[src/rtl/mem_arb_pkg.sv]
// Shared types and constants for the unified memory arbiter.
// Imported by the pick logic and the arbiter top.
package mem_arb_pkg;

  typedef enum logic {
    IDLE,
    WAIT
  } state_t;

  typedef enum logic [1:0] {
    NONE,
    FETCH,
    LOAD
  } owner_t;

  // cnt holds RD_LATENCY-1 (max 7); streak holds up to 15
  localparam int CNT_W    = 3;
  localparam int STREAK_W = 4;

  // grant vector bit positions
  localparam int G_FETCH = 0;
  localparam int G_DATA  = 1;

endpackage

[src/rtl/mem_arb_pick.sv]
// Priority pick between fetch and data ports.
// Data wins unless a waiting fetch has seen a full data streak.
module mem_arb_pick
  import mem_arb_pkg::*;
#(
  parameter int MAX_DATA_STREAK = 4
) (
  input  logic                i_req,
  input  logic                d_req,
  input  logic [STREAK_W-1:0] streak,
  input  logic                can_issue,
  output logic [1:0]          gnt
);

  logic starve;

  assign starve = i_req &&
    (streak == STREAK_W'(MAX_DATA_STREAK));

  // one-hot grant; nothing while issue is blocked
  always_comb begin
    gnt = '0;
    if (can_issue) begin
      if (i_req && (starve || !d_req))
        gnt[G_FETCH] = 1'b1;
      else if (d_req)
        gnt[G_DATA] = 1'b1;
    end
  end

endmodule

[src/rtl/unified_mem_arbiter.sv]
// Fetch/data arbiter in front of a single-port fixed-latency memory.
// One read in flight; stores complete in their issue cycle.
module unified_mem_arbiter
  import mem_arb_pkg::*;
#(
  parameter int ADDR_W          = 32,
  parameter int DATA_W          = 32,
  parameter int RD_LATENCY      = 1,
  parameter int MAX_DATA_STREAK = 4
) (
  input  logic              clk,
  input  logic              reset,
  input  logic              i_req,
  input  logic [ADDR_W-1:0] i_addr,
  input  logic              i_cancel,
  output logic              i_gnt,
  output logic              i_rvalid,
  output logic [DATA_W-1:0] i_rdata,
  input  logic              d_req,
  input  logic              d_we,
  input  logic [ADDR_W-1:0] d_addr,
  input  logic [DATA_W-1:0] d_wdata,
  output logic              d_gnt,
  output logic              d_rvalid,
  output logic [DATA_W-1:0] d_rdata,
  output logic              mem_en,
  output logic              mem_we,
  output logic [ADDR_W-1:0] mem_addr,
  output logic [DATA_W-1:0] mem_wdata,
  input  logic [DATA_W-1:0] mem_rdata,
  output logic              busy
);

  state_t              state;
  owner_t              owner;
  logic [CNT_W-1:0]    cnt;
  logic [STREAK_W-1:0] streak;
  logic                drop;
  logic [DATA_W-1:0]   i_rdata_q;
  logic [DATA_W-1:0]   d_rdata_q;

  logic       can_issue;
  logic       done;
  logic       read_gnt;
  logic [1:0] gnt;

  // reset gates issue so every output is 0 while held
  assign done = (state == WAIT) && (cnt == '0);
  assign can_issue = reset &&
    ((state == IDLE) || done);

  mem_arb_pick #(
    .MAX_DATA_STREAK(MAX_DATA_STREAK)
  ) u_pick (
    .i_req    (i_req),
    .d_req    (d_req),
    .streak   (streak),
    .can_issue(can_issue),
    .gnt      (gnt)
  );

  assign i_gnt    = gnt[G_FETCH];
  assign d_gnt    = gnt[G_DATA];
  assign read_gnt = i_gnt || (d_gnt && !d_we);

  // memory strobes follow the grant
  always_comb begin
    mem_en    = i_gnt || d_gnt;
    mem_we    = d_gnt && d_we;
    mem_addr  = '0;
    mem_wdata = '0;
    if (i_gnt)
      mem_addr = i_addr;
    else if (d_gnt)
      mem_addr = d_addr;
    if (d_gnt && d_we)
      mem_wdata = d_wdata;
  end

  // completion routing; a same-cycle cancel also drops
  always_comb begin
    i_rvalid = done && (owner == FETCH) &&
      !drop && !i_cancel;
    d_rvalid = done && (owner == LOAD);
    i_rdata  = i_rvalid ? mem_rdata : i_rdata_q;
    d_rdata  = d_rvalid ? mem_rdata : d_rdata_q;
  end

  assign busy = (state == WAIT);

  // read FSM, latency counter, streak and held rdata
  always_ff @(posedge clk or negedge reset) begin
    if (!reset) begin
      state     <= IDLE;
      owner     <= NONE;
      cnt       <= '0;
      streak    <= '0;
      drop      <= 1'b0;
      i_rdata_q <= '0;
      d_rdata_q <= '0;
    end else begin
      if (i_rvalid)
        i_rdata_q <= mem_rdata;
      if (d_rvalid)
        d_rdata_q <= mem_rdata;

      if (i_gnt || !i_req)
        streak <= '0;
      else if (d_gnt &&
               streak != STREAK_W'(MAX_DATA_STREAK))
        streak <= streak + 1'b1;

      if (read_gnt) begin
        state <= WAIT;
        cnt   <= CNT_W'(RD_LATENCY - 1);
        owner <= i_gnt ? FETCH : LOAD;
        drop  <= i_gnt && i_cancel;
      end else if (state == WAIT) begin
        if (cnt != '0) begin
          cnt <= cnt - 1'b1;
          if (i_cancel && owner == FETCH)
            drop <= 1'b1;
        end else begin
          state <= IDLE;
          owner <= NONE;
          drop  <= 1'b0;
        end
      end
    end
  end

endmodule
[config.mk]
export PLATFORM = asap7
export DESIGN_NAME = unified_mem_arbiter
export DESIGN_NICKNAME = d
export VERILOG_FILES = /design/src/rtl/mem_arb_pkg.sv /design/src/rtl/mem_arb_pick.sv /design/src/rtl/unified_mem_arbiter.sv
export SDC_FILE = /design/constraint.sdc
export NUM_CORES = 1
export LEC_CHECK = 0
export BUFFER_PORTS_ARGS = -buffer_cell BUFx2_ASAP7_75t_R
export CORE_MARGIN = 1
export CORE_UTILIZATION = 30
export CORNER = BC
export CTS_CLUSTER_DIAMETER = 30
export DETAILED_ROUTE_END_ITERATION = 8
export GPL_ROUTABILITY_DRIVEN = 0
export GPL_TIMING_DRIVEN = 0
export HOLD_SLACK_MARGIN = 8.0
export PLACE_DENSITY_LB_ADDON = 0.3
export SYNTH_ARGS = -nofsm -noshare
export SYNTH_HDL_FRONTEND = slang
export SYNTH_SLANG_ARGS = --single-unit
export TNS_END_PERCENT = 100
[constraint.sdc]
# times in ps, capacitances in fF
create_clock -name clk -period 310 [get_ports clk]
set_input_delay 31 -clock clk [delete_from_list [all_inputs] [get_ports clk]]
set_output_delay 31 -clock clk [all_outputs]
set_load 0.5 [all_outputs]
[asap7_excerpts/config.mk]
# From asap7/config.mk (excerpt)
# The design's config.mk overrides what is set with ?=.
export DONT_USE_CELLS          = *x1p*_ASAP7* *xp*_ASAP7*
export DONT_USE_CELLS          += SDF* ICG*
export IO_PLACER_H             ?= M4
export IO_PLACER_V             ?= M5
export PLACE_DENSITY ?= 0.60
export MIN_ROUTING_LAYER       ?= M2
export MIN_CLK_ROUTING_LAYER   ?= M4
export MAX_ROUTING_LAYER       ?= M7
[asap7_excerpts/tech.lef]
# From asap7/lef/asap7_tech_1x_201209.lef (excerpt)
LAYER M1
  TYPE ROUTING ;
  DIRECTION VERTICAL ;
  PITCH 0.036 ;
  WIDTH 0.018 ;
END M1
LAYER M2
  TYPE ROUTING ;
  DIRECTION HORIZONTAL ;
  WIDTH 0.018 ;
  PITCH 0.045 0.036 ;
END M2
LAYER M3
  TYPE ROUTING ;
  DIRECTION VERTICAL ;
  PITCH 0.036 ;
  WIDTH 0.018 ;
END M3
LAYER M4
  TYPE ROUTING ;
  DIRECTION HORIZONTAL ;
  PITCH 0.048 ;
  WIDTH 0.024 ;
END M4
LAYER M5
  TYPE ROUTING ;
  DIRECTION VERTICAL ;
  PITCH 0.048 ;
  WIDTH 0.024 ;
END M5
LAYER M6
  TYPE ROUTING ;
  DIRECTION HORIZONTAL ;
  PITCH 0.064 ;
  WIDTH 0.032 ;
END M6
LAYER M7
  TYPE ROUTING ;
  DIRECTION VERTICAL ;
  PITCH 0.064 ;
  WIDTH 0.032 ;
  TYPE ROUTING ;
  DIRECTION VERTICAL ;
END M7
# From asap7/lef/asap7sc7p5t_28_R_1x_220121a.lef (excerpt)
SITE asap7sc7p5t
  CLASS CORE ;
  SIZE 0.054 BY 0.270 ;
END asap7sc7p5t
[asap7_excerpts/setRC.tcl]
# From asap7/setRC.tcl (excerpt)
# kohm/um and fF/um, for estimates until the routed wires are extracted.
set_layer_rc -layer M2 -resistance 4.62311E-02 -capacitance 1.84542E-01
set_layer_rc -layer M3 -resistance 3.63251E-02 -capacitance 1.53955E-01
set_layer_rc -layer M4 -resistance 2.03083E-02 -capacitance 1.89434E-01
set_layer_rc -layer M5 -resistance 1.93005E-02 -capacitance 1.71593E-01
set_layer_rc -layer M6 -resistance 1.18619E-02 -capacitance 1.76146E-01
set_layer_rc -layer M7 -resistance 1.25311E-02 -capacitance 1.47030E-01
set_wire_rc -signal -resistance 3.23151E-02 -capacitance 1.73323E-01
set_wire_rc -clock -resistance 5.13971E-02 -capacitance 1.44549E-01
[asap7_excerpts/cells.lib]
/* Parts of the Liberty data used for synthesis and timing (excerpt, values as in the source). It
   holds, for a selection of cell families, the type with the most total area after synthesis of run
   1. Some cells of the worst setup path after synthesis of run 1 are included. Delay tables are
   given for some arcs of that path. All files have the units and conditions of the first. Other
   cells, attributes and tables are omitted. */
/* asap7/lib/NLDM/asap7sc7p5t_AO_RVT_FF_nldm_211120.lib.gz */
library (asap7sc7p5t_AO_RVT_FF_nldm_211120) {
  delay_model : table_lookup;
  capacitive_load_unit (1,ff);
  leakage_power_unit : "1pW";
  time_unit : "1ps";
  voltage_unit : "1V";
  input_threshold_pct_fall : 50;
  input_threshold_pct_rise : 50;
  nom_temperature : 0;
  nom_voltage : 0.77;
  output_threshold_pct_fall : 50;
  output_threshold_pct_rise : 50;
  slew_lower_threshold_pct_fall : 10;
  slew_lower_threshold_pct_rise : 10;
  slew_upper_threshold_pct_fall : 90;
  slew_upper_threshold_pct_rise : 90;
  operating_conditions (PVT_0P77V_0C) {
    process : 1;
    temperature : 0;
    voltage : 0.77;
  }
  cell (AO32x2_ASAP7_75t_R) {
    area : 0.13122;
    leakage_power () {
      value : 109.55;
    }
    pin (Y) {
      direction : output;
      function : "(A1 * A2 * A3) + (B1 * B2)";
      max_capacitance : 92.16;
    }
    pin (A1) {
      direction : input;
      capacitance : 0.561922;
      rise_capacitance : 0.557314;
      fall_capacitance : 0.561922;
    }
    pin (A2) {
      direction : input;
      capacitance : 0.469544;
      rise_capacitance : 0.469544;
      fall_capacitance : 0.466521;
    }
    pin (A3) {
      direction : input;
      capacitance : 0.517215;
      rise_capacitance : 0.517215;
      fall_capacitance : 0.513595;
    }
    pin (B1) {
      direction : input;
      capacitance : 0.487359;
      rise_capacitance : 0.487359;
      fall_capacitance : 0.487201;
    }
    pin (B2) {
      direction : input;
      capacitance : 0.443631;
      rise_capacitance : 0.443631;
      fall_capacitance : 0.438858;
    }
  }
}
/* asap7/lib/NLDM/asap7sc7p5t_INVBUF_RVT_FF_nldm_220122.lib.gz */
library (asap7sc7p5t_INVBUF_RVT_FF_nldm_211120) {
  lu_table_template (delay_template_7x7_x1) {
    variable_1 : input_net_transition;
    variable_2 : total_output_net_capacitance;
  }
  cell (BUFx6f_ASAP7_75t_R) {
    area : 0.1458;
    pin (Y) {
      direction : output;
      function : "A";
      max_capacitance : 184.32;
      timing () {
        related_pin : "A";
        timing_sense : positive_unate;
        timing_type : combinational;
        cell_fall (delay_template_7x7_x1) {
          index_1 ("5, 10, 20, 40, 80, 160, 320");
          index_2 ("2.88, 5.76, 11.52, 23.04, 46.08, 92.16, 184.32");
          values ( \
            "11.6621, 13.293, 16.0337, 20.8956, 30.1405, 48.369, 84.7359", \
            "13.3651, 14.9841, 17.745, 22.5971, 31.841, 50.0699, 86.4332", \
            "16.4406, 18.0847, 20.795, 25.6444, 34.9128, 53.1437, 89.5148", \
            "20.8547, 22.59, 25.426, 30.38, 39.6808, 57.9089, 94.2168", \
            "27.0463, 28.9333, 31.9833, 37.1106, 46.4456, 64.7215, 101.006", \
            "35.7222, 37.8226, 41.1084, 46.4533, 55.8543, 74.0139, 110.301", \
            "48.2373, 50.5824, 54.2681, 60.1279, 69.7688, 87.9994, 124.265" \
          );
        }
      }
    }
    pin (A) {
      direction : input;
      capacitance : 1.33316;
      rise_capacitance : 1.33316;
      fall_capacitance : 1.32962;
    }
  }
  cell (INVx1_ASAP7_75t_R) {
    area : 0.04374;
    pin (Y) {
      direction : output;
      function : "!A";
      max_capacitance : 46.08;
      timing () {
        related_pin : "A";
        timing_sense : negative_unate;
        timing_type : combinational;
        cell_fall (delay_template_7x7_x1) {
          index_1 ("5, 10, 20, 40, 80, 160, 320");
          index_2 ("0.72, 1.44, 2.88, 5.76, 11.52, 23.04, 46.08");
          values ( \
            "4.69356, 6.37879, 9.72935, 16.3992, 29.7051, 56.2699, 109.458", \
            "5.91043, 7.93671, 11.3697, 17.9746, 31.2557, 57.8164, 110.967", \
            "7.4414, 10.1602, 14.3589, 21.2492, 34.4354, 61.0358, 114.182", \
            "9.35102, 13.0167, 18.6943, 27.2499, 40.9069, 67.4718, 120.526", \
            "11.6061, 16.525, 24.021, 35.6269, 53.035, 80.1167, 133.667", \
            "14.0438, 20.6049, 30.6629, 45.8437, 69.4384, 104.651, 159.314", \
            "15.9662, 24.7547, 38.2493, 58.9832, 90.5531, 137.12, 207.424" \
          );
        }
      }
    }
    pin (A) {
      direction : input;
      capacitance : 0.683716;
      rise_capacitance : 0.683678;
      fall_capacitance : 0.683716;
    }
  }
}
/* asap7/lib/NLDM/asap7sc7p5t_OA_RVT_FF_nldm_211120.lib.gz */
library (asap7sc7p5t_OA_RVT_FF_nldm_211120) {
  cell (OA21x2_ASAP7_75t_R) {
    area : 0.10206;
    leakage_power () {
      value : 118.393;
    }
    pin (Y) {
      direction : output;
      function : "(A1 * B) + (A2 * B)";
      max_capacitance : 92.16;
    }
    pin (A1) {
      direction : input;
      capacitance : 0.618357;
      rise_capacitance : 0.61012;
      fall_capacitance : 0.618357;
    }
    pin (A2) {
      direction : input;
      capacitance : 0.64849;
      rise_capacitance : 0.64849;
      fall_capacitance : 0.648421;
    }
    pin (B) {
      direction : input;
      capacitance : 0.636321;
      rise_capacitance : 0.636321;
      fall_capacitance : 0.629252;
    }
  }
}
/* asap7/lib/NLDM/asap7sc7p5t_SIMPLE_RVT_FF_nldm_211120.lib.gz */
library (asap7sc7p5t_SIMPLE_RVT_FF_nldm_250407) {
  lu_table_template (delay_template_7x7) {
    variable_1 : input_net_transition;
    variable_2 : total_output_net_capacitance;
  }
  cell (NAND2x1_ASAP7_75t_R) {
    area : 0.08748;
    cell_leakage_power : 73.0228;
    leakage_power () {
      value : 73.0228;
    }
    pin (Y) {
      direction : output;
      function : "(!A) + (!B)";
      max_capacitance : 46.08;
    }
    pin (A) {
      direction : input;
      capacitance : 1.07898;
      rise_capacitance : 1.07898;
      fall_capacitance : 1.04531;
    }
    pin (B) {
      direction : input;
      capacitance : 1.08055;
      rise_capacitance : 1.07894;
      fall_capacitance : 1.08055;
    }
  }
  cell (OR3x2_ASAP7_75t_R) {
    area : 0.10206;
    pin (Y) {
      direction : output;
      function : "(A) + (B) + (C)";
      max_capacitance : 92.16;
      timing () {
        related_pin : "B";
        timing_sense : positive_unate;
        timing_type : combinational;
        cell_fall (delay_template_7x7) {
          index_1 ("5, 10, 20, 40, 80, 160, 320");
          index_2 ("1.44, 2.88, 5.76, 11.52, 23.04, 46.08, 92.16");
          values ( \
            "23.9023, 26.8267, 31.5432, 39.4717, 53.6361, 80.7003, 134.334", \
            "24.965, 27.8852, 32.607, 40.5387, 54.7085, 81.7863, 135.418", \
            "27.2098, 30.1221, 34.8466, 42.7785, 56.9524, 84.0419, 137.67", \
            "31.377, 34.3458, 39.1263, 47.0778, 61.2802, 88.3873, 141.991", \
            "37.87, 40.9262, 45.8467, 53.9963, 68.4202, 95.6369, 149.232", \
            "48.1023, 51.3454, 56.4928, 64.7899, 79.3269, 106.657, 160.408", \
            "64.4479, 68.0027, 73.5497, 82.2485, 97.0238, 124.364, 178.1" \
          );
        }
      }
    }
    pin (A) {
      direction : input;
      capacitance : 0.654571;
      rise_capacitance : 0.654571;
      fall_capacitance : 0.653536;
    }
    pin (B) {
      direction : input;
      capacitance : 0.613134;
      rise_capacitance : 0.601292;
      fall_capacitance : 0.613134;
    }
    pin (C) {
      direction : input;
      capacitance : 0.643408;
      rise_capacitance : 0.630368;
      fall_capacitance : 0.643408;
    }
  }
}
/* asap7/lib/NLDM/asap7sc7p5t_SEQ_RVT_FF_nldm_220123.lib */
library (asap7sc7p5t_SEQ_RVT_FF_nldm_220123) {
  cell (DFFASRHQNx1_ASAP7_75t_R) {
    area : 0.37908;
    leakage_power () {
      value : 190.671;
    }
    pin (QN) {
      direction : output;
      function : "IQN";
      max_capacitance : 46.08;
    }
    pin (CLK) {
      direction : input;
      capacitance : 0.503152;
      rise_capacitance : 0.503152;
      fall_capacitance : 0.502958;
    }
    pin (D) {
      direction : input;
      capacitance : 0.623429;
      rise_capacitance : 0.623429;
      fall_capacitance : 0.620511;
    }
    pin (RESETN) {
      direction : input;
      capacitance : 0.802909;
      rise_capacitance : 0.802909;
      fall_capacitance : 0.800303;
    }
    pin (SETN) {
      direction : input;
      capacitance : 1.16446;
      rise_capacitance : 1.16211;
      fall_capacitance : 1.16446;
    }
    ff (IQN,IQNN) {
      clear : "!SETN";
      clocked_on : "CLK";
      next_state : "!D";
      preset : "!RESETN";
    }
  }
}
---- The excerpt's cells in the synthesized netlist of run 1 ----
instances and area
  library cell      count  area of all instances (um^2)
  DFFASRHQNx1       75     28.431
  OA21x2            69     7.042
  NAND2x1           67     5.861
  AO32x2            29     3.805
  INVx1             15     0.656
  BUFx6f            4      0.583
  OR3x2             1      0.102
  other types (25)  106    9.929
  all cells         366    56.410

---- Worst setup path after synthesis of run 1, arc by arc ----
OpenSTA, ideal clock, no wires.
launch
  kind .................................... flip-flop to output port
  launch clock arrival .................... 0.0 ps
arc by arc
  library cell  pins       transitions   slew at the input (ps)  fanout  output load (fF)  arc delay (ps)
  DFFASRHQNx1   CLK -> QN  rise -> rise  0.0                     5       3.14              45.7
  INVx1         A -> Y     rise -> fall  28.9                    4       2.32              14.4
  OR5x1         E -> Y     fall -> fall  17.8                    1       1.33              36.2
  BUFx6f        A -> Y     fall -> fall  14.8                    7       5.38              16.3
  AND2x4        B -> Y     fall -> fall  8.2                     6       3.28              14.8
  OR3x2         B -> Y     fall -> fall  7.6                     4       6.28              32.8
  INVx5         A -> Y     fall -> rise  22.4                    6       6.72              11.5
  BUFx6f        A -> Y     rise -> rise  14.0                    10      4.87              14.9
  AO32x2        B1 -> Y    rise -> rise  8.4                     1       0.50              19.9
at the end point
  data arrival time ....................... 206.4 ps
  data required time ...................... 279.0 ps
  setup slack ............................. 72.6 ps

==> tab_implementation.tex, run 1 <==
\begin{tabular}{lr}
\hline
Metric & Value \\
\hline
\multicolumn{2}{l}{\textbf{CTS}} \\
Num CTS Buffers & 9 \\
TritonCTS clock tree & done \\
Cell at the root of the clock tree & BUFx4 \\
Number of buffers on the longest clock path & 2 \\
Number of clock sinks & 75 \\
Skew-Pair Late Insertion Delay & about 47 ps \\
\# H-tree levels & 3 \\
Clock-pin slew on the worst setup and hold paths & $\sim$17 ps \\
\multicolumn{2}{l}{\textbf{Pwr}} \\
Cell-internal power & around 1100 µW \\
Worst supply voltage drop on vdd & approximately 4000 µV \\
Share of power burned in the clock network & 17.5\% \\
Switching fraction of total power & around 28\% \\
Switching component of the power & 430.4 µW \\
Portion of total power attributed to combinational logic & 41.1\% \\
Seq pwr share & between 40 and 50\% \\
Static leakage power & approximately 0.049 µW \\
Power density over cell area & between 15,000 and 20,000 mW/mm² \\
\multicolumn{2}{l}{\textbf{STA}} \\
Final number of setup-violating endpoints & 0 \\
Worst hold slack after final layout & between 7 and 8 ps \\
Setup ws final & approximately 8.6 ps \\
Slew at the pin closest to its max-slew limit & 201.8 ps \\
Worst slew slack as a fraction of its limit & 36.94\% \\
Number of max-slew violations in the final report & 0 \\
Hold violation count in the final report & 0 \\
Skew final & approximately 2.6 ps \\
Period utilization & 97.23\% \\
RSZ-0062 raised after global routing & true \\
Min Tclk post-route & roughly 300 ps \\
Total Neg Setup Slack & 0 ps \\
Max Fclk & between 3000 and 4000 MHz \\
\multicolumn{2}{l}{\textbf{Die}} \\
Width of the die & about 16 µm \\
Area of the core & around 180 µm² \\
Die Y-Extent & around 16 µm \\
Site Rows & 50 \\
Initial standard-cell utilization of the core & 30.58\% \\
Area of the die & around 250 µm² \\
Boundary pin count & between 200 and 300 \\
\multicolumn{2}{l}{\textbf{Synth}} \\
Synth top area cells & DFFASRHQNx1 50\%, OA21x2 12\%, NAND2x1 10\%, AO32x2 6.7\%, AND2x2 5.7\% \\
Primary flip-flop cell chosen by synthesis mapping & DFFASRHQNx1 \\
Most frequently used cell type in the post-synthesis netlist & DFFASRHQNx1 \\
Mapped Cells & 366 \\
Commonest cells post-synth & 75 x DFFASRHQNx1, 69 x OA21x2, 67 x NAND2x1, 37 x AND2x2, 29 x AO32x2 \\
Number of distinct library cell variants in the gate-level netlist after synthesis & 32 \\
Count of yosys warnings during synthesis & 1 \\
Fraction of synthesis flops using an asynchronous set or reset pin & 100.0\% \\
\#FFs+latches synth & 75 \\
Syn avg cell area & 0.1541 µm² \\
Top cell type's share of synthesized area & $\sim$50\% \\
Area of the mapped netlist & around 56 µm² \\
Cell type contributing the most total cell area after synthesis & DFFASRHQNx1 \\
Seq/Total Area, Yosys & $\sim$50\% \\
\multicolumn{2}{l}{\textbf{Drt}} \\
Highest layer used for signal routing & M5 \\
Routed vias & between 5,000 and 6,000 \\
DRT Pass-1 Iters & 3 \\
Total M3 wirelength after detailed routing & slightly above 800 µm \\
Average wire per standard cell & $\sim$2.1 µm \\
Post-route DRC violation count & 0 \\
Wire length on M2 & around 610 µm \\
DRT antenna net count & 0 \\
Total detailed-routing wirelength & 1.853 mm \\
First DRT Iteration DRCs & between 80 and 90 \\
Length of routed M4 wiring & 224 µm \\
Detailed-route vias per instance & between 6 and 7 \\
\multicolumn{2}{l}{\textbf{Critical path}} \\
Kind of cell with the highest combined delay on the critical path & simple AND/OR/NAND/NOR gates \\
Nature of the critical path startpoint & flip-flop \\
Library cell appearing most often on the critical path & BUFx6f \\
List of cells traversed by the critical path & INVx1 > OR5x1 > BUFx6f > AND2x4 > OR3x2 > INVx5 > BUFx6f > AO32x2 > BUFx2 \\
CP Data Required Time & 279 ps \\
Worst path buffer plus inverter count & 5 \\
Data arrival, critical path & approximately 270 ps \\
Slowest stage delay, CP & 44 ps \\
Critical path class & flip-flop to primary output \\
CP Max Fanout & 10 \\
Type of element capturing the critical path & primary output \\
Slowest cell on crit path & DFFASRHQNx1 \\
\multicolumn{2}{l}{\textbf{Global route}} \\
Global-route wire length before repair & around 2.7 mm \\
Overall global routing resource usage & around 8.7\% \\
Global-route congestion overflow total & 0 \\
Maximum number of pins on one net before global-route repair & 78 \\
Via count of the first global-routing pass & $\sim$5,500 \\
\multicolumn{2}{l}{\textbf{Run}} \\
Max Cap Violations & 0 \\
\multicolumn{2}{l}{\textbf{Placement}} \\
Placed cell count & 807 \\
Worst slack after detailed placement & -19.30 ps \\
Post-detailed-placement half-perimeter wirelength & 1.451 mm \\
Port bufs & 267 \\
\multicolumn{2}{l}{\textbf{Min path}} \\
Type of the worst min-delay path & input port to async pin \\
\multicolumn{2}{l}{\textbf{Finish}} \\
Ant diodes & 0 \\
Post-synthesis to final-layout area growth & 57.90\% \\
\# nets final & roughly 920 \\
Ratio of cells with drive above 1 in the final layout & about two thirds \\
Final Instance Count excl. Fillers & 889 \\
Fillcell total & 956 \\
\multicolumn{2}{l}{\textbf{Outcome}} \\
Run status & finished, final reports clean \\
\hline
\end{tabular}
-- cells by family (layout without fill, tap and decap cells) --
family | count (synthesis) | after routing | synth area share, %
xor gates and xnor gates | 1 | 1 | 0.2843
and+or+nand+nor | 122 | 122 | 19.20
DFF | 75 | 75 | 50.40
buffers and inverters | 46 | 395 | 6.126
other | 1 | 75 | 0.07754
AOI/OAI and AO/OA | 121 | 121 | 23.91
-- per-layer routing --
layer	vias up	GRT usage, %
M7	-	0
M6	0	0
M5	0	4.600
M4	204	4.794
M3	463	16.30
M2	2848	17.51
M1	2031	-
-- metrics by stage --
step | util [%] | total power (µW) | instance area [µm²]
after floorplan | - | 992.4 | 59.65
after global placement | 44.47 | 1256 | 82.03
after detailed placement | 44.47 | 1265 | 82.03
after CTS | 47.21 | 1541 | 87.07
after global routing | 48.29 | 1590 | 89.07
final | 48.29 | 1539 | 89.07
-- placed cells by master, fill, tap and decap left out, types with 2 or more instances in the layout --
master	instances
AO32x2	29
OR3x1	4
DFFASRHQNx1	75
AND2x2	37
OR5x1	2
AOI211x1	2
AOI21x1	2
BUFx3	11
INVx3	2
AO21x1	9
AO32x1	3
BUFx8	3
AND3x1	6
BUFx6f	6
OA21x2	69
INVx5	2
TIEHIx1	75
BUFx2	345
INVx1	14
NAND2x1	67
BUFx4	9
OAI21x1	2
-- power by group through the flow --
stage / sequential [µW] / clock [µW] / combinational (µW)
finish: 637 / 270 / 633
global route: 643 / 286 / 661
CTS: 638 / 274 / 630
detailed placement: 649 / 0 / 616
global placement: 647 / 0 / 609
floorplan: 642 / 0 / 350
-- cell type report --
class,count,area (µm²),area share (%)
Tap cell,100,2.916,3.274
Timing Repair Buffer,333,24.41,27.40
Buffer,29,2.770,3.110
Clock inverter,2,0.1750,0.1964
Clock buffer,14,1.750,1.964
Multi-Input combinational cell,244,24.49,27.50
Tie cell,75,3.281,3.683
Inverter,17,0.8456,0.9494
Sequential cell,75,28.43,31.92
-- what timing repair did --
item | in CTS | in global routing
hold buffers | 36 | 22
hold endpoints to repair | 69 | 40
setup buffers | 5 | 3
gates cloned | 0 | 0
pin swaps | 0 | 1
endpoints found under the setup margin | 81 | 76
gates resized for setup | 3 | 6
-- worst register-to-register path: stages (launching register included) --
cell and delay [ps]:
DFFASRHQNx1 46, AND3x2 29, NAND2x1 10, OR5x1 35
BUFx2 28, BUFx6f 29, NAND2x1 13, OA21x2 18
-- sequential cells by signal, summed over array words and instances (netlist names) --
name,flops
i_rdata_q,32
drop,1
cnt,3
busy,1
streak,4
owner,2
d_rdata_q,32
-- path summary, 6_finish.rpt --
check,end,from,slack (ps),cells past startpoint
setup reg to reg,i_rdata_q[7]$_DFF_PN0_,cnt[0]$_DFFE_PN0P_,90,7
hold / removal,d_rdata_q[25]$_DFF_PN0_,reset,7,1
min in group clk,streak[0]$_DFFE_PN0P_,i_req,11,3
hold reg to reg,owner[0]$_DFFE_PN0P_,owner[0]$_DFFE_PN0P_,42,1
setup / recovery,mem_addr[4],streak[0]$_DFFE_PN0P_,9,9
max in group asynchronous,i_rdata_q[7]$_DFF_PN0_,reset,249,1
(Power assumes the default switching activity.)
==> run 2, diff against run 1 <==
--- a/config.mk
+++ b/config.mk
@@ -6,6 +6,7 @@
 export NUM_CORES = 1
 export LEC_CHECK = 0
 export BUFFER_PORTS_ARGS = -buffer_cell BUFx2_ASAP7_75t_R
+export CORE_ASPECT_RATIO = 1.5
 export CORE_MARGIN = 1
 export CORE_UTILIZATION = 30
 export CORNER = BC
==> tab_implementation.tex, run 2 (synthesized netlist as in run 1, its figures left out) <==
\begin{tabular}{lr}
\hline
Metric & Value \\
\hline
\multicolumn{2}{l}{\textbf{Outcome}} \\
Run status & finished, final reports clean \\
\multicolumn{2}{l}{\textbf{Pwr}} \\
Worst supply voltage drop on vdd & 9214 µV (+130\%) \\
Power density over cell area & 16,990 mW/mm² (-1.7\%) \\
Static leakage power & 0.04903 µW (about the same) \\
\multicolumn{2}{l}{\textbf{Die}} \\
Site Rows & 61 (+22\%) \\
Width of the die & 13.20 µm (-16\%) \\
Boundary pin count & 269 (unchanged) \\
Area of the core & 183.2 µm² (-0.66\%) \\
Die Y-Extent & 18.79 µm (+20\%) \\
Area of the die & 248.0 µm² (+0.46\%) \\
Initial standard-cell utilization of the core & 30.79\% (+0.20 points) \\
\multicolumn{2}{l}{\textbf{STA}} \\
Skew final & 2.717 ps (+0.09543 ps) \\
Worst hold slack after final layout & 9.269 ps (+2.105 ps) \\
Min Tclk post-route & 302.2 ps (+0.8280 ps) \\
Hold violation count in the final report & 0 (unchanged) \\
Slew at the pin closest to its max-slew limit & 165.3 ps (-36.52 ps) \\
Setup ws final & 7.757 ps (-0.8280 ps) \\
Period utilization & 97.50\% (+0.27 points) \\
Number of max-slew violations in the final report & 0 (unchanged) \\
Max Fclk & 3309 MHz (-0.27\%) \\
Total Neg Setup Slack & 0 ps (unchanged) \\
Worst slew slack as a fraction of its limit & 48.35\% (+11 points) \\
RSZ-0062 raised after global routing & false \\
Final number of setup-violating endpoints & 0 (unchanged) \\
\multicolumn{2}{l}{\textbf{Critical path}} \\
Type of element capturing the critical path & primary output \\
Data arrival, critical path & 271 ps (about the same) \\
Library cell appearing most often on the critical path & BUFx6f \\
Slowest cell on crit path & DFFASRHQNx1 \\
List of cells traversed by the critical path & INVx2 > OR5x1 > BUFx6f > AND2x4 > OR3x2 > INVx5 > BUFx6f > AO32x2 > BUFx2 \\
Critical path class & flip-flop to primary output \\
Nature of the critical path startpoint & flip-flop \\
CP Data Required Time & 279 ps (about the same) \\
CP Max Fanout & 10 (unchanged) \\
Slowest stage delay, CP & 47 ps (+3 ps) \\
\multicolumn{2}{l}{\textbf{Global route}} \\
Maximum number of pins on one net before global-route repair & 78 (unchanged) \\
Global-route wire length before repair & 2.649 mm (-2.9\%) \\
Global-route congestion overflow total & 0 (unchanged) \\
Overall global routing resource usage & 8.212\% (-0.51 points) \\
Via count of the first global-routing pass & 5,559 (+1.7\%) \\
\multicolumn{2}{l}{\textbf{CTS}} \\
TritonCTS clock tree & done \\
Num CTS Buffers & 9 (unchanged) \\
Clock-pin slew on the worst setup and hold paths & 20 ps (+3 ps) \\
Number of clock sinks & 75 (unchanged) \\
Number of buffers on the longest clock path & 2 (unchanged) \\
Cell at the root of the clock tree & BUFx4 \\
Skew-Pair Late Insertion Delay & 47 ps (about the same) \\
\# H-tree levels & 3 (unchanged) \\
\multicolumn{2}{l}{\textbf{Drt}} \\
DRT antenna net count & 0 (unchanged) \\
Routed vias & 5,487 (-1.1\%) \\
First DRT Iteration DRCs & 68 (-24\%) \\
Total detailed-routing wirelength & 1.732 mm (-6.5\%) \\
Average wire per standard cell & 1.903 µm (-8.7\%) \\
Post-route DRC violation count & 0 (unchanged) \\
Detailed-route vias per instance & 6.030 (-3.3\%) \\
DRT Pass-1 Iters & 4 (+1) \\
\multicolumn{2}{l}{\textbf{Finish}} \\
Most common cell after layout, fill and taps aside & BUFx2 \\
Ant diodes & 0 (unchanged) \\
Post-synthesis to final-layout area growth & 59.40\% \\
Top flop regs & d\_rdata\_q (32), i\_rdata\_q (32), streak (4) \\
Top library cells by usage in the layout, fill and taps aside & 340 x BUFx2, 75 x DFFASRHQNx1, 75 x TIEHIx1, 69 x OA21x2, 67 x NAND2x1 \\
\# nets final & 917 (-0.11\%) \\
Finished Cell Area & 89.91 µm² (+0.95\%) \\
Ratio of cells with drive above 1 in the final layout & 66.24\% (+0.084 points) \\
Final Instance Count excl. Fillers & 910 (+2.4\%) \\
Fillcell total & 933 (-2.4\%) \\
\multicolumn{2}{l}{\textbf{Run}} \\
Max Cap Violations & 0 (unchanged) \\
\multicolumn{2}{l}{\textbf{Min path}} \\
Type of the worst min-delay path & input port to async pin \\
\multicolumn{2}{l}{\textbf{Placement}} \\
Port bufs & 267 (unchanged) \\
Worst slack after detailed placement & -28.73 ps (-9.435 ps) \\
Placed cell count & 829 (+2.7\%) \\
Post-detailed-placement half-perimeter wirelength & 1.370 mm (-5.6\%) \\
Cell area reported after detailed placement & 82.67 µm² (+0.78\%) \\
\hline
\end{tabular}
run 2: cell types whose count changed in the layout (fill, tap and decap cells not counted):
cell,delta
AND3x2,-1
AND3x4,+1
BUFx2,-5
BUFx3,+1
BUFx4,+1
BUFx4f,+2
BUFx6f,-1
BUFx8,-2
CKINVDCx5p33,+1
INVx1,-1
INVx2,+1
INVx5,+2
run 2: metal layers:
| layer | global-route usage (%) | routed length [µm] | share of wire (%) |
|---|---|---|---|
| M7 | 0 | 0 | 0 |
| M6 | 0 | 0 | 0 |
| M5 | 4.117 | 148 | 8.5 |
| M4 | 3.734 | 193 | 11 |
| M3 | 17.02 | 832 | 48 |
| M2 | 15.57 | 556 | 32 |
run 2: worst paths after layout:
path,startpoint,end,slack (ps),cells after the start
setup / recovery,streak[0]$_DFFE_PN0P_,mem_addr[19],8,9
hold / removal,reset,d_rdata_q[29]$_DFF_PN0_,9,2
setup reg to reg,cnt[1]$_DFFE_PN0P_,i_rdata_q[7]$_DFF_PN0_,92,7
hold reg to reg,owner[0]$_DFFE_PN0P_,owner[0]$_DFFE_PN0P_,41,1
max in group asynchronous,reset,d_rdata_q[25]$_DFF_PN0_,241,3
min in group clk,mem_rdata[28],i_rdata_q[28]$_DFF_PN0_,10,3
run 2: layout make-up:
type,instances,area [µm²],area share [%]
plain buffers,29,2.785,3.097
clock buffers,11,1.327,1.476
clock inverters,5,0.6998,0.7783
inverters,17,0.8602,0.9567
multi-input cells,244,24.60,27.36
flip-flops and latches,75,28.43,31.62
well taps,122,3.558,3.957
tie cells,75,3.281,3.648
repair buffers,332,24.38,27.11
run 2: worst max-delay path: cells and delay by family (launching register included):
kind / cells / cell delay (ps)
AO/OA/AOI/OAI: 1 / 22
buffers and inverters: 5 / 68
AND/OR/NAND/NOR: 3 / 83
flip-flops: 1 / 47
run 2: stage by stage:
step,utilization [%],total power [µW]
floorplan,-,992.4
global placement,45.12,1256
detailed placement,45.12,1265
CTS,47.99,1533
global route,49.08,1581
finish,49.08,1527
run 2: report_power, final:
group,internal (µW),switching (µW)
logic,396,237
registers,570,65.0
clock network,118,142
total,1080,444
run 2: what timing repair did:
item                                   4_1_cts  5_1_grt
hold buffers                                40       15
pin swaps                                    0        1
setup endpoints to repair                  111       81
gates resized for setup                      7        6
endpoints found under the hold margin       69       31
setup buffers                                2        8
==> run 3, diff against run 2 <==
--- a/config.mk
+++ b/config.mk
@@ -7,7 +7,6 @@
 export LEC_CHECK = 0
 export BUFFER_PORTS_ARGS = -buffer_cell BUFx2_ASAP7_75t_R
 export CORE_ASPECT_RATIO = 1.5
-export CORE_MARGIN = 1
 export CORE_UTILIZATION = 30
 export CORNER = BC
 export CTS_CLUSTER_DIAMETER = 30
==> constraint.sdc (replaced) <==
# times in ps, capacitances in fF
create_clock -name clk -period 350 [get_ports clk]
set_input_delay 35 -clock clk [delete_from_list [all_inputs] [get_ports clk]]
set_output_delay 35 -clock clk [all_outputs]
set_load 0.5 [all_outputs]
==> tab_implementation.tex, run 3 (synthesized netlist as in run 1, its figures left out) <==
\begin{tabular}{lr}
\hline
Metric & Value \\
\hline
\multicolumn{2}{l}{\textbf{Critical path}} \\
CP Max Fanout & 10 (unchanged) \\
Slowest stage delay, CP & 55 ps (+8 ps) \\
Type of element capturing the critical path & primary output \\
Critical path class & flip-flop to primary output \\
Nature of the critical path startpoint & flip-flop \\
CP Data Required Time & 315 ps (+36 ps) \\
Data arrival, critical path & 292 ps (+21 ps) \\
Slowest cell on crit path & DFFASRHQNx1 \\
List of cells traversed by the critical path & INVx1 > NAND2x1 > OR5x1 > BUFx2 > BUFx3 > NAND2x1 > OA21x2 > BUFx2 \\
Worst path buffer plus inverter count & 4 (-1) \\
Kind of cell with the highest combined delay on the critical path & buffers and inverters \\
\multicolumn{2}{l}{\textbf{Outcome}} \\
Run status & finished, final reports clean \\
\multicolumn{2}{l}{\textbf{Pwr}} \\
Worst supply voltage drop on vdd & 8411 µV (-8.7\%) \\
Static leakage power & 0.04717 µW (-3.8\%) \\
Power density over cell area & 15,300 mW/mm² (-9.9\%) \\
Total design power & 1348 µW (-12\%) \\
\multicolumn{2}{l}{\textbf{STA}} \\
Skew final & 2.614 ps (-0.1032 ps) \\
Worst slew slack as a fraction of its limit & 80.72\% (+32 points) \\
Min Tclk post-route & 326.9 ps \\
Number of max-slew violations in the final report & 0 (unchanged) \\
Period utilization & slightly above 90\% \\
Slew at the pin closest to its max-slew limit & 61.69 ps (-103.6 ps) \\
RSZ-0062 raised after global routing & false \\
Final number of setup-violating endpoints & 0 (unchanged) \\
Total Neg Setup Slack & 0 ps (unchanged) \\
Max Fclk & roughly 3000 MHz \\
Hold violation count in the final report & 0 (unchanged) \\
\multicolumn{2}{l}{\textbf{CTS}} \\
Clock-pin slew on the worst setup and hold paths & 23 ps (+3 ps) \\
Skew-Pair Late Insertion Delay & 47 ps (about the same) \\
Number of buffers on the longest clock path & 2 (unchanged) \\
Number of clock sinks & 75 (unchanged) \\
Num CTS Buffers & 9 (unchanged) \\
Cell at the root of the clock tree & BUFx4 \\
\# H-tree levels & 3 (unchanged) \\
TritonCTS clock tree & done \\
\multicolumn{2}{l}{\textbf{Drt}} \\
Wire length on M2 & 555 µm (-0.18\%) \\
Post-route DRC violation count & 0 (unchanged) \\
Average wire per standard cell & 1.934 µm (+1.6\%) \\
DRT antenna net count & 0 (unchanged) \\
Total M3 wirelength after detailed routing & 816 µm (-1.9\%) \\
Length of routed M4 wiring & 194 µm (+0.52\%) \\
DRT Pass-1 Iters & 4 (unchanged) \\
First DRT Iteration DRCs & 77 (+13\%) \\
Total detailed-routing wirelength & 1.712 mm (-1.2\%) \\
Routed vias & 5,370 (-2.1\%) \\
Detailed-route vias per instance & 6.068 (+0.63\%) \\
\multicolumn{2}{l}{\textbf{Finish}} \\
Post-synthesis to final-layout area growth & 56.19\% \\
Ratio of cells with drive above 1 in the final layout & 64.74\% (-1.5 points) \\
Top library cells by usage in the layout, fill and taps aside & 327 x BUFx2, 75 x DFFASRHQNx1, 75 x TIEHIx1, 69 x OA21x2, 67 x NAND2x1 \\
\# nets final & 892 (-2.7\%) \\
Ant diodes & 0 (unchanged) \\
Fillcell total & 933 (unchanged) \\
Most common cell after layout, fill and taps aside & BUFx2 \\
Top flop regs & d\_rdata\_q (32), i\_rdata\_q (32), streak (4) \\
\multicolumn{2}{l}{\textbf{Global route}} \\
Global-route wire length before repair & 2.634 mm (-0.57\%) \\
Global-route congestion overflow total & 0 (unchanged) \\
Overall global routing resource usage & 8.184\% (-0.028 points) \\
Maximum number of pins on one net before global-route repair & 78 (unchanged) \\
Via count of the first global-routing pass & 5,535 (-0.43\%) \\
\multicolumn{2}{l}{\textbf{Die}} \\
Die Y-Extent & 18.79 µm (unchanged) \\
Initial standard-cell utilization of the core & 30.79\% (unchanged) \\
Area of the core & 183.2 µm² (unchanged) \\
Boundary pin count & 269 (unchanged) \\
Width of the die & 13.20 µm (unchanged) \\
Site Rows & 61 (unchanged) \\
Area of the die & 248.0 µm² (unchanged) \\
\multicolumn{2}{l}{\textbf{Run}} \\
Max Cap Violations & 0 (unchanged) \\
\multicolumn{2}{l}{\textbf{Placement}} \\
Post-detailed-placement half-perimeter wirelength & 1.370 mm (unchanged) \\
Port bufs & 267 (unchanged) \\
\multicolumn{2}{l}{\textbf{Min path}} \\
Type of the worst min-delay path & input port to flip-flop \\
\hline
\end{tabular}
## run 3: timing repair
action                    in CTS  in global routing
hold endpoints to repair      69                 12
gates resized for setup        0                  0
hold buffers                  35                  3
setup buffers                  0                  0
## run 3: stage by stage
stage,util (%),instance area [µm²],hold slack (ps),instances,worst slack [ps]
after CTS,47.62,87.25,10.28,880,2.911
after detailed placement,45.12,82.67,41.46,829,3.267
after floorplan,-,59.65,18.10,440,108.6
after global placement,45.12,82.67,40.80,829,8.591
final,48.09,88.11,11.50,885,23.12
after global routing,48.09,88.11,9.232,885,8.599
## run 3: area by class of cell
cell class,count,area [µm²],area share [%]
multi-input combinational,244,24.48,27.78
tie,75,3.281,3.723
clock inverter,5,0.6998,0.7943
inverter,17,0.8311,0.9432
buffer,29,2.624,2.979
clock buffer,11,1.327,1.506
sequential,75,28.43,32.27
timing repair buffer,307,22.88,25.96
tap,122,3.558,4.038
## run 3: where the power goes
group	internal [µW]	switching (µW)	total, µW	leakage (µW)
combinational	347	208	556	0.0367
sequential	504	58.0	562	0.00905
clock	105	126	230	0.00145
## run 3: path summary, 6_finish.rpt
kind / from / end / slack (ps) / depth (start not counted)
max: busy$_DFF_PN0_ / i_rdata[9] / 23 / 8
min: mem_rdata[19] / i_rdata_q[19]$_DFF_PN0_ / 11 / 3
max reg2reg: busy$_DFF_PN0_ / i_rdata_q[7]$_DFF_PN0_ / 106 / 7
min reg2reg: owner[0]$_DFFE_PN0P_ / owner[0]$_DFFE_PN0P_ / 41 / 1
max in group asynchronous: reset / cnt[1]$_DFFE_PN0P_ / 279 / 5
min in group asynchronous: reset / d_rdata_q[16]$_DFF_PN0_ / 19 / 4
## run 3: worst reg2reg max path: stages, from the launching register on
cell,delay [ps]
DFFASRHQNx1,55
INVx1,34
NAND2x1,13
OR5x1,37
BUFx2,29
BUFx3,29
NAND2x1,17
OA21x2,18
## run 3: routing by layer
layer  up-vias  GRT usage [%]  share of wire (%)
M1        1979              -                  -
M2        2792          15.41                 32
M3         449          17.01                 48
M4         146          3.734                 11
M5           2          4.151                8.5
M6           2              0                  0
M7           -              0                  0
